--- config.mk ---
export PLATFORM = ihp-sg13g2
export DESIGN_NAME = mem_seq
export DESIGN_NICKNAME = d
export VERILOG_FILES = /design/src/rtl/mem_seq_pkg.sv /design/src/rtl/mem_seq.sv
export SDC_FILE = /design/constraint.sdc
export NUM_CORES = 1
export LEC_CHECK = 0
export BUFFER_PORTS_ARGS = -buffer_cell sg13g2_buf_2
export CAP_MARGIN = 40
export CORE_AREA = 22 22 85 88
export DETAILED_ROUTE_END_ITERATION = 8
export DIE_AREA = 0 0 107 110
export PLACE_DENSITY = 0.71
export SYNTH_ARGS = -nofsm -noshare
export SYNTH_HDL_FRONTEND = slang
export SYNTH_SLANG_ARGS = --single-unit
--- constraint.sdc ---
create_clock -name clk -period 1 [get_ports clk]
set_input_delay 0.2 -clock clk [delete_from_list [all_inputs] [get_ports clk]]
set_output_delay 0.2 -clock clk [all_outputs]
set_load 0.05 [all_outputs]
--- src/rtl/mem_seq_pkg.sv ---
// Shared FSM state encoding and default geometry for the mem_seq controller.
package mem_seq_pkg;

  localparam int DATA_WIDTH_DEF = 4;
  localparam int ADDR_BITS_DEF  = 3;

  typedef enum logic [2:0] {
    IDLE  = 3'd0,
    WRITE = 3'd1,
    READ  = 3'd2,
    CAPT  = 3'd3,
    RESP  = 3'd4,
    CLEAR = 3'd5
  } state_e;

endpackage

--- src/rtl/mem_seq.sv ---
// Request sequencer for reg_mem: 1-cycle writes, reads respond 3 cycles after accept,
// RESP holds until rsp_ready; clr_start zeroes all words (one word per cycle).
module mem_seq
  import mem_seq_pkg::*;
#(
  parameter int DATA_WIDTH = DATA_WIDTH_DEF,
  parameter int ADDR_BITS  = ADDR_BITS_DEF
) (
  input  logic                  clk,
  input  logic                  rst,
  input  logic                  req_valid,
  output logic                  req_ready,
  input  logic                  req_write,
  input  logic [ADDR_BITS-1:0]  req_addr,
  input  logic [DATA_WIDTH-1:0] req_data,
  output logic                  wr_ack,
  output logic                  rsp_valid,
  input  logic                  rsp_ready,
  output logic [DATA_WIDTH-1:0] rsp_data,
  input  logic                  clr_start,
  output logic                  clr_done,
  output logic                  busy,
  output logic [ADDR_BITS-1:0]  mem_addr,
  output logic [DATA_WIDTH-1:0] mem_din,
  output logic                  mem_wen,
  input  logic [DATA_WIDTH-1:0] mem_dout
);

  state_e                state_q, state_d;
  logic [ADDR_BITS-1:0]  cnt_q, cnt_d;
  logic [ADDR_BITS-1:0]  addr_q, addr_d;
  logic [DATA_WIDTH-1:0] data_q, data_d;
  logic                  write_q, write_d;
  logic [DATA_WIDTH-1:0] rsp_data_q, rsp_data_d;

  always_ff @(posedge clk or posedge rst) begin
    if (rst) begin
      state_q    <= IDLE;
      cnt_q      <= '0;
      addr_q     <= '0;
      data_q     <= '0;
      write_q    <= 1'b0;
      rsp_data_q <= '0;
    end else begin
      state_q    <= state_d;
      cnt_q      <= cnt_d;
      addr_q     <= addr_d;
      data_q     <= data_d;
      write_q    <= write_d;
      rsp_data_q <= rsp_data_d;
    end
  end

  always_comb begin
    state_d    = state_q;
    cnt_d      = cnt_q;
    addr_d     = addr_q;
    data_d     = data_q;
    write_d    = write_q;
    rsp_data_d = rsp_data_q;
    req_ready  = 1'b0;
    wr_ack     = 1'b0;
    rsp_valid  = 1'b0;
    clr_done   = 1'b0;
    mem_wen    = 1'b0;
    mem_addr   = '0;
    mem_din    = '0;

    unique case (state_q)
      IDLE: begin
        // Reset already forces state IDLE, so ready must also be masked by rst.
        req_ready = !clr_start && !rst;
        if (clr_start) begin
          state_d = CLEAR;
          cnt_d   = '0;
        end else if (req_valid && req_ready) begin
          addr_d  = req_addr;
          data_d  = req_data;
          write_d = req_write;
          state_d = req_write ? WRITE : READ;
        end
      end
      WRITE: begin
        mem_wen  = 1'b1;
        mem_addr = addr_q;
        mem_din  = data_q;
        wr_ack   = 1'b1;
        state_d  = IDLE;
      end
      READ: begin
        mem_addr = addr_q;
        state_d  = CAPT;
      end
      CAPT: begin
        rsp_data_d = mem_dout;
        state_d    = RESP;
      end
      RESP: begin
        rsp_valid = 1'b1;
        if (rsp_ready) state_d = IDLE;
      end
      CLEAR: begin
        mem_wen  = 1'b1;
        mem_addr = cnt_q;
        cnt_d    = cnt_q + 1'b1;
        if (cnt_q == '1) begin
          clr_done = 1'b1;
          state_d  = IDLE;
        end
      end
      default: state_d = IDLE;
    endcase
  end

  assign busy     = (state_q != IDLE);
  assign rsp_data = rsp_data_q;

endmodule

* After elaboration in Yosys (flattened, before gate mapping)
Cells that the tools add are included.
** Cells by class
- Equal/unequal tests :: 10
- Reductions and logical operators :: 12
- Bitwise operators :: 1
- Multiplexer cells :: 16
- Add/sub/neg operators :: 1
** Operators by type and width (count)
- $mux 3 :: 5
- $pmux 3 s5 :: 1
- $pmux 3 s2 :: 2
- $eq 3x3->1 const B :: 3
- $eq 3x2->1 const B :: 2
- $mux 1 :: 6
- $ne 2x2->1 const B :: 3
- $reduce_and 3->1 :: 2
- $mux 4 :: 1
- $reduce_or 2->1 :: 2
- $add 3x1->3 const B :: 1
- $eq 3x1->1 const B :: 1
- $logic_not 3->1 :: 1
- $ne 3x3->1 const B :: 1
- $reduce_bool 3->1 :: 1
- $logic_and 1x1->1 :: 2
- $logic_not 1->1 :: 2
- $mux 2 :: 1
- $reduce_and 2->1 :: 1
- $reduce_bool 2->1 :: 1
- $not 1->1 :: 1
** Word-level totals
- Word-level logic and storage cells :: 45
- Input port bits :: 17
- Flip-flop bits (word level) :: 17

* Longest topological paths before layout
Gate-level depths: netlist of the first run.
- Depth in word-level cells :: 6
- Mapped depth :: 5
- Mapped depth without buffers :: 3

* Worst setup path after synthesis of the first run
Ideal clock, no wire load.
- Path type :: reg2out
- From :: register state_q[0]
- To :: output mem_din[0]
- Required time :: 0.800 ns
- Slack :: -0.099 ns
- Path buffers :: 1
- Data arrival time :: 0.899 ns
- Stages on the path, launching flop included :: 4
- Cells stage by stage :: dfrbpq_1 -> buf_1 -> and2_1 -> and2_1
** On the way
- Cells in the longest elaborated chain, start to end :: 2
** Ends and longest elaborated chain
- from (decl) :: line mem_seq.sv:29 : state_e state_q, state_d;
- from (signal assigned) :: line mem_seq.sv:45 : state_q <= state_d;
- $eq 3x1->1 :: line mem_seq.sv:69 : unique case (state_q)
- $mux 4 :: line mem_seq.sv:69
- to (decl) :: line mem_seq.sv:24 : output logic [DATA_WIDTH-1:0] mem_din,
No other way between the ends.

* Final worst setup path of the first run
- From :: register state_q[1]
- To :: output req_ready
** On the way
- Cells in the longest elaborated chain, start to end :: 2
** Ends and longest elaborated chain
- $logic_not 3->1 :: line mem_seq.sv:69
- $mux 1 :: line mem_seq.sv:69
- to (decl) :: line mem_seq.sv:12 : output logic req_ready,
No other way between the ends.

==> metrics.csv, run 1 <==
metric;value;unit
clock-sinks;17;
ir_drop;7.23;mV
drt_iter0_drc;72;
crit_buf_inv;2;
crit_path_max_incr_delay;0.21;ns
fin_crit_sh;111;%
grt_start_max_net_pins;9;
dp_hpwl;2980;um
syn-cell-area;0.00167;mm^2
metal3_length;1680;um
fin_util;61.3;%
numCtsBuffers;5;
intPower;0.00229;W
fillers;197;
hold_slack;0.194;ns
p_switching;0.00118;W
cp_slowest_cell;dfrbpq_2;
place.gp.congestion;0.510;
p_total;0.00348;W
h-tree-depth;2;
metal2Wirelength;2150;um
dieArea;0.0118;mm^2
p_sw_share;34.0;%
layout-drive-gt1-share;40.1;%
synthDistinctLibCells;24;
power.leakage;123;nW
placeableCoreArea;0.00404;mm^2
fmax;0.900;GHz
powerDensity;1400;mW/mm^2
max_cap_viol_count;0;
drv_fanout;0;
antenna_found_initial;0;
critPathTopFamily;simple AND/OR/NAND/NOR gates;
drc_errors;0;
holdCritStartpoint;req_addr[2];
num_vias;893;
tap-cell-count;0;
die_w;107;um
finalSetupTns;-1.27;ns
reg2reg_from;state_q[1]$_DFFE_PP0P_;
layout_setup_ws;-0.111;ns
wl;4020;um
clkTransAtPathRegs;0.06;ns
clk_latency;0.19;ns
crit_fanout;5;
viasPerCell;5.51;
syn-instance-count;96;
dp_cells;139;
violations;negative setup slack;
syn_avg_cell_area;17.4;um^2
required;0.80;ns
diodes;0;
wl_per_cell;24.8;um
power_frac_seq;42.7;%
crit_path_end_kind;primary output;
pwr-share-clk;7.6;%
skew;0.00973;ns
io_buffers;33;
dr.pass1.iters;4;
cp-start-kind;flip-flop;
route.metal4.wl;182;um
synth_warnings;1;
grt_pass1_wl;5670;um
path_cells;buf_4 -> nor4_2 -> and2_2 -> buf_8;
start_util;41.4;%
rows;17;
status;finished, violations left;
overflow;0;
tightest_slew;0.244;ns
yosysSeqAreaShare;49.8;%
grt_pass1_vias;908;
finalMaxSlewViolations;0;
die_h;110;um
ys.flop_type;dfrbpq_1;
io_pins;34;
cts-root-buf;buf_2;
synth_area_leaders;dfrbpq_1, mux2_1, and2_1;
rsz0062_at_grt;yes;
cts_tree;done;
fin_cells;162;
critical_path_class;reg2out;
synth_common_cells;dfrbpq_1, mux2_1, inv_1;
synth.most_common_cell;dfrbpq_1;
seq_area;838;um^2
combPwrFrac;49.7;%
hold_class;in2reg;
finalCriticalPeriod;1.11;ns
synth_seq_cells;17;
synth.top_cell.area_share;49.8;%
layout.nets;178;
critical_path.startpoint;state_q[1]$_DFFE_PP0P_;
worstPathArrival;0.91;ns
relSlewSlack;90.3;%
cts.path.max_buffers;2;
syn_nets;113;
hold_violations;0;
ctsHoldBuffers;0;
grtUsageTotal;4.65;%
syn2layout_area_growth;48.2;%
multi_input_area;758;um^2
synth_area_leader_cell;dfrbpq_1;
ant_nets;0;
setup_viol;20;
logic make-up (layout without fill, tap and decap cells):
family,after synthesis,after routing,share of synthesized area [%]
AO/OA/AOI/OAI,14,14,8.46
buffers and inverters,14,80,7.17
flip-flops,17,17,49.8
multiplexers,11,11,11.9
AND/OR/NAND/NOR,40,40,22.6
power groups by stage:
| stage | sequential (W) | combinational [W] | clock (W) |
|---|---|---|---|
| 2_1_floorplan | 0.00156 | 0.000833 | 0 |
| 3_3_place_gp | 0.00148 | 0.00125 | 0 |
| 3_5_place_dp | 0.00149 | 0.00128 | 0 |
| 4_1_cts | 0.00149 | 0.00159 | 0.000271 |
| 5_1_grt | 0.00151 | 0.00183 | 0.000292 |
| 6_report | 0.00149 | 0.00173 | 0.000264 |
registers in the layout, indices dropped and copies added, names as in the netlist:
register / flops
rsp_data: 4
data_q: 4
state_q: 3
addr_q: 3
cnt_q: 3
placed cells by master (no fill, tap or decap):
master,netlist,routed
or2_1,4,4
nand3_1,5,5
dfrbpq_2,0,3
nand3b_1,1,1
and3_1,1,1
buf_1,2,22
nor2b_1,1,1
and2_2,0,6
o21ai_1,5,5
a22oi_1,2,2
a21oi_2,0,1
a21o_1,3,3
inv_2,0,2
inv_4,0,1
nor2_2,0,1
inv_1,9,9
nor2_1,4,3
buf_2,1,29
nand2b_1,7,6
a21oi_1,4,3
and2_1,7,1
dfrbpq_1,17,14
buf_8,2,15
or4_1,1,1
mux2_1,11,11
nand2b_2,0,1
nand4_1,1,1
buf_4,0,2
nand2_2,1,1
nand2_1,4,4
nor3_2,0,2
nor4_2,1,1
timing repair:
action                                 in CTS  in global routing
cloned                                      0                  0
resized for setup                          33                 11
setup buffers                               9                  7
endpoints found under the hold margin       0                  0
pin swaps                                   8                 10
setup endpoints to repair                  20                 22
final timing paths:
check	end	slack, ns	cells past startpoint
worst max-delay path	req_ready	-0.11	4
worst min-delay path	addr_q[2]$_DFFE_PP0P_	0.19	2
worst max register to register	data_q[1]$_DFFE_PP0P_	-0.06	5
worst min register to register	rsp_data[2]$_DFFE_PP0P_	0.32	1
max in group asynchronous	data_q[0]$_DFFE_PP0P_	0.42	3
min in group asynchronous	state_q[2]$_DFFE_PP0P_	0.42	3
worst reg2reg max path, stage delays in order, from the launching register on:
cell and delay [ns]:
dfrbpq_2 0.21, buf_4 0.09, nor4_2 0.17, buf_1 0.12, nand2_2 0.16, mux2_1 0.18
metrics by stage:
step / setup WS, ns / cell area, um^2
after floorplan: 0.0105 / 1690
after global placement: 0.0462 / 2050
final: -0.111 / 2480
after detailed placement: 0.00116 / 2050
after CTS: -0.110 / 2380
after global routing: -0.167 / 2480
per-layer routing:
metal | vias to the layer above | global-route usage (%) | share of wire [%]
Metal1 | 463 | - | -
Metal2 | 401 | 11.7 | 54
Metal3 | 29 | 7.04 | 42
Metal4 | 0 | 0.408 | 4.5
Metal5 | - | 0 | 0
area by class of cell:
class                           count  area share [%]
Clock inverter                      3           0.659
Sequential cell                    17            33.8
Timing Repair Buffer               63            30.7
Clock buffer                        5            1.83
Inverter                            9            2.34
Multi-Input combinational cell     65            30.6
No activity file was read; power rests on OpenSTA's default activity.
==> inputs of run 2 (changes only) <==
--- a/config.mk
+++ b/config.mk
@@ -8,8 +8,11 @@
 export BUFFER_PORTS_ARGS = -buffer_cell sg13g2_buf_2
 export CAP_MARGIN = 40
-export CORE_AREA = 22 22 85 88
+export CELL_PAD_IN_SITES_DETAIL_PLACEMENT = 0
+export CELL_PAD_IN_SITES_GLOBAL_PLACEMENT = 1
+export CORE_MARGIN = 22
+export CORE_UTILIZATION = 39
 export DETAILED_ROUTE_END_ITERATION = 8
-export DIE_AREA = 0 0 107 110
-export PLACE_DENSITY = 0.71
+export PLACE_DENSITY = 0.81
+export SLEW_MARGIN = 40
 export SYNTH_ARGS = -nofsm -noshare
 export SYNTH_HDL_FRONTEND = slang
==> constraint.sdc (replaced) <==
create_clock -name clk -period 1 [get_ports clk]
set_input_delay 0.05 -clock clk [delete_from_list [all_inputs] [get_ports clk]]
set_output_delay 0.05 -clock clk [all_outputs]
set_load 0.05 [all_outputs]
==> run 2 against run 1 <==
The flow now finishes without violations; first-iteration DRC count down 15%; cell area is 2.9% lower; worst hold slack got worse by 0.15 ns; sequential power about the same; register-to-register slack improved by 0.16 ns; critical path depth grew 2; clock power grew 4%; largest power group unchanged.
==> metrics.csv, run 2 (synthesized netlist as in run 1, its figures left out) <==
metric;value;unit;change
tightest_slew;0.188;ns;-0.0562 ns
placeableCoreArea;0.00419;mm^2;+3.8%
reg2reg_from;state_q[2]$_DFFE_PP0P_;;
layout-drive-gt1-share;41.2;%;+1.1 points
critical_path_class;reg2out;;
hold_violations;0;;unchanged
cp-start-kind;flip-flop;;
path_cells;buf_8 -> buf_8 -> nand2b_1 -> a21oi_2 -> a21o_1 -> buf_8;;
fin_crit_sh;97.8;%;-13 points
crit_fanout;6;;+1
ir_drop;7.64;mV;+5.6%
critical_path.startpoint;state_q[2]$_DFFE_PP0P_;;
relSlewSlack;92.5;%;+2.2 points
drv_fanout;0;;unchanged
finalMaxSlewViolations;0;;unchanged
power.leakage;134;nW;+9.6%
finalCriticalPeriod;0.978;ns;-0.133 ns
holdCritStartpoint;mem_dout[2];;
fillers;220;;+12%
grt_start_max_net_pins;8;;-1
place.gp.congestion;0.560;;+10%
rsz0062_at_grt;yes;;
crit_path_max_incr_delay;0.22;ns;about the same
crit_top_cell;buf_8;;
r2r_cells;5;;unchanged
wl;3680;um;-8.6%
dr.pass1.iters;4;;unchanged
num_vias;832;;-6.8%
overflow;0;;unchanged
final_common_cell;buf_2;;
die_h;109;um;-0.49%
die_w;109;um;+2.3%
grt_pass1_wl;5850;um;+3.0%
required;0.95;ns;+0.15 ns
p_total;0.00334;W;-3.8%
worstHoldPathCells;2;;unchanged
setup_viol;0;;-100%
cts-root-buf;buf_2;;
h-tree-depth;2;;unchanged
dieArea;0.0120;mm^2;+1.8%
drt_iter0_drc;61;;-15%
cp_slowest_cell;dfrbpq_2;;
skew;0.00889;ns;-0.000839 ns
fin_util;57.3;%;-4.0 points
layout.nets;169;;-5.1%
powerDensity;1390;mW/mm^2;-0.92%
rr_endpoint;data_q[3]$_DFFE_PP0P_;;
clkTransAtPathRegs;0.06;ns;about the same
min_to;rsp_data[2]$_DFFE_PP0P_;;
hold_class;in2reg;;
final_cell_mix;buf_2, buf_8, dfrbpq_1;;
drc_errors;0;;unchanged
rows;17;;unchanged
grtUsageTotal;4.55;%;-0.10 points
diodes;0;;unchanged
wl_per_cell;24.0;um;-3.2%
clk_latency;0.20;ns;about the same
antenna_found_initial;0;;unchanged
grt_pass1_vias;885;;-2.5%
fmax;1.02;GHz;+14%
max_cap_viol_count;0;;unchanged
numCtsBuffers;5;;unchanged
start_util;39.8;%;-1.5 points
status;finished clean;;
cts_tree;done;;
viasPerCell;5.44;;-1.4%
ctsHoldBuffers;0;;unchanged
tap-cell-count;0;;unchanged
syn2layout_area_growth;43.9;%;
dp_hpwl;2800;um;-6.2%
r2r_slack;0.10;ns;+0.16 ns
crit_path_end_kind;primary output;;
cts.path.max_buffers;2;;unchanged
clock-sinks;17;;unchanged
io_pins;34;;unchanged
io_buffers;33;;unchanged
ant_nets;0;;unchanged
worstPathArrival;0.93;ns;+0.02 ns
==> run 2: how the worst max path moves through the flow <==
stage / endpoint / slack [ns]
final: mem_addr[2] / 0.02
after global routing: mem_addr[0] / -0.05
after CTS: mem_addr[2] / 0.002
after detailed placement: rsp_data[3]$_DFFE_PP0P_ / 0.05
after global placement: rsp_data[3]$_DFFE_PP0P_ / 0.08
after floorplan: mem_din[0] / 0.05
==> run 2: routing by layer <==
metal / GRT usage [%] / wire [um]
Metal2: 10.9 / 1850
Metal5: 0 / 0
Metal4: 0 / 91
Metal3: 7.67 / 1740
==> run 2: layout make-up <==
cell class                      instances  area (um^2)  area share [%]
Inverter                                9         52.6            2.19
Timing Repair Buffer                   54          700            29.1
Sequential cell                        17          838            34.9
Multi-Input combinational cell         65          751            31.2
Clock buffer                            5         45.4            1.89
Clock inverter                          3         16.3           0.679
==> run 2: report_power, final <==
group / internal (W) / switching (W)
Combinational: 0.000767 / 0.000835
Sequential: 0.00133 / 0.000136
Clock: 0.000108 / 0.000165
==> run 2: stage by stage <==
stage | setup slack [ns] | instances | cell area (um^2) | setup TNS [ns] | hold slack [ns]
finish | 0.0223 | 153 | 2400 | 0 | 0.0414
global route | -0.0510 | 153 | 2400 | -0.343 | 0.0142
CTS | 0.00153 | 149 | 2200 | 0 | 0.0336
detailed placement | 0.0498 | 134 | 1970 | 0 | 0.246
global placement | 0.0796 | 134 | 1970 | 0 | 0.243
floorplan | 0.0512 | 96 | 1670 | 0 | 0.181
==> run 2: critical path, delay by kind of cell (launching register included) <==
kind                   cells  cell delay, ns
buffers and inverters      3            0.25
DFF                        1            0.22
AOI/OAI and AO/OA          2            0.17
and+or+nand+nor            1            0.09
==> run 2: what timing repair did <==
action	in CTS	in global routing
pin swaps	2	15
setup buffers	7	4
gates resized for setup	21	20
setup endpoints to repair	10	22
==> inputs of run 3 (changes only) <==
Settings changed: SETUP_SLACK_MARGIN set to 0.2.
==> run 3 against run 2 <==
Clock-buffer cell count unchanged; sequential share of layout area down 3.2 points; largest cell class is now non-clock buffers; largest power group unchanged; highest routed layer unchanged; flip-flop and latch count unchanged; clock skew up 0.0013 ns; setup slack worse by 0.021 ns; fmax down 2.1%; worst hold slack better by 0.0020 ns; die area unchanged; total power up 13%; cell area up 10%; register-to-register slack worse by 0.099 ns; wire length up 8.6%.
==> metrics.csv, run 3 (synthesized netlist as in run 1, its figures left out) <==
metric;value;unit;change
status;finished clean;;
rows;17;;unchanged
start_util;39.8;%;unchanged
crit_path_end_kind;primary output;;
relSlewSlack;91.4;%;-1.1 points
drt_iter0_drc;79;;+30%
placeableCoreArea;0.00419;mm^2;unchanged
max_cap_viol_count;0;;unchanged
diodes;0;;unchanged
critical_path_class;reg2out;;
io_pins;34;;unchanged
ctsHoldBuffers;0;;unchanged
dr.pass1.iters;4;;unchanged
ir_drop;7.73;mV;+1.2%
wl;3990;um;+8.6%
h-tree-depth;2;;unchanged
fin_crit_sh;99.9;%;+2.1 points
die_w;109;um;unchanged
required;0.95;ns;about the same
dp_hpwl;2850;um;+2.0%
final_common_cell;buf_2;;
powerDensity;1430;mW/mm^2;+2.7%
skew;0.0102;ns;+0.00131 ns
finalSetupTns;0;ns;unchanged
clock-sinks;17;;unchanged
routed.top_layer;Metal4;;
layout.nets;179;;+5.9%
numCtsBuffers;5;;unchanged
hold_violations;0;;unchanged
cts_tree;done;;
grt_pass1_wl;5950;um;+1.7%
finalCriticalPeriod;0.999;ns;+0.0210 ns
drv_fanout;0;;unchanged
layout-drive-gt1-share;48.5;%;+7.3 points
die_h;109;um;unchanged
finalMaxSlewViolations;0;;unchanged
grtUsageTotal;4.56;%;+0.0086 points
route.metal4.wl;57;um;-37%
syn2layout_area_growth;58.6;%;
drc_errors;0;;unchanged
cts-root-buf;buf_2;;
grt_pass1_vias;920;;+4.0%
power.leakage;125;nW;-6.7%
overflow;0;;unchanged
tightest_slew;0.217;ns;+0.0287 ns
hold_slack;0.0434;ns;+0.00199 ns
clk_latency;0.19;ns;about the same
multi_input_area;784;um^2;+4.3%
hold_class;in2reg;;
rsz0062_at_grt;yes;;
clkTransAtPathRegs;0.06;ns;about the same
fillers;200;;-9.1%
io_buffers;33;;unchanged
final_cell_mix;buf_2, buf_8, buf_1;;
seq_area;838;um^2;unchanged
tap-cell-count;0;;unchanged
wl_per_cell;24.5;um;+1.9%
metal3_length;1840;um;+5.9%
ant_nets;0;;unchanged
cts.path.max_buffers;2;;unchanged
metal2Wirelength;2090;um;+13%
grt_start_max_net_pins;9;;+1
crit_fanout;4;;-2
worstPathArrival;0.95;ns;+0.02 ns
num_vias;906;;+8.9%
viasPerCell;5.56;;+2.2%
setup_viol;0;;unchanged
dieArea;0.0120;mm^2;unchanged
antenna_found_initial;0;;unchanged
fmax;1.00;GHz;-2.1%
cp-start-kind;flip-flop;;
place.gp.congestion;0.527;;-6.0%
## run 3: report_power, final
group	internal [W]	total, W	switching [W]
clock	0.000108	0.000266	0.000157
sequential	0.00133	0.00149	0.000156
combinational	0.00110	0.00203	0.000928
## run 3: what timing repair did
item                       4_1_cts  5_1_grt
setup endpoints to repair       29       30
pin swaps                       10       19
setup buffers                   16        6
gates resized for setup         44       20
## run 3: final timing paths
check,slack (ns),end,cells past startpoint,startpoint
setup reg to reg,0.001,data_q[3]$_DFFE_PP0P_,5,state_q[2]$_DFFE_PP0P_
max in group asynchronous,0.57,addr_q[0]$_DFFE_PP0P_,3,rst
min in group asynchronous,0.14,state_q[1]$_DFFE_PP0P_,2,rst
hold / removal,0.04,rsp_data[2]$_DFFE_PP0P_,2,mem_dout[2]
hold reg to reg,0.32,rsp_data[3]$_DFFE_PP0P_,1,rsp_data[3]$_DFFE_PP0P_
setup / recovery,0.001,req_ready,4,state_q[2]$_DFFE_PP0P_
## run 3: routing by layer
layer   GRT usage, %  up-vias
Metal1             -      467
Metal2          11.4      422
Metal3          7.38       17
Metal4             0        0
Metal5             0        -
## run 3: per-stage QoR
stage / cells / utilization [%] / total power, W / setup slack, ns / cell area, um^2
after global placement: 133 / 47.3 / 0.00267 / 0.130 / 1980
after global routing: 163 / 63.2 / 0.00396 / -0.0495 / 2650
after CTS: 157 / 58.3 / 0.00345 / 0.0235 / 2440
after detailed placement: 133 / 47.3 / 0.00271 / 0.0978 / 1980
after floorplan: 96 / - / 0.00240 / 0.175 / 1690
final: 163 / 63.2 / 0.00379 / 0.00128 / 2650
## run 3: area by class of cell
class                           instances  share of cell area, %
Timing Repair Buffer                   64                   34.4
Multi-Input combinational cell         65                   29.6
Sequential cell                        17                   31.6
Clock inverter                          3                  0.616
Clock buffer                            5                   1.71
Inverter                                9                   2.05
## run 3: worst max-delay path: stages, from the launching register on
cell	delay, ns
dfrbpq_2	0.22
buf_1	0.10
nor4_2	0.18
and2_2	0.16
buf_8	0.09
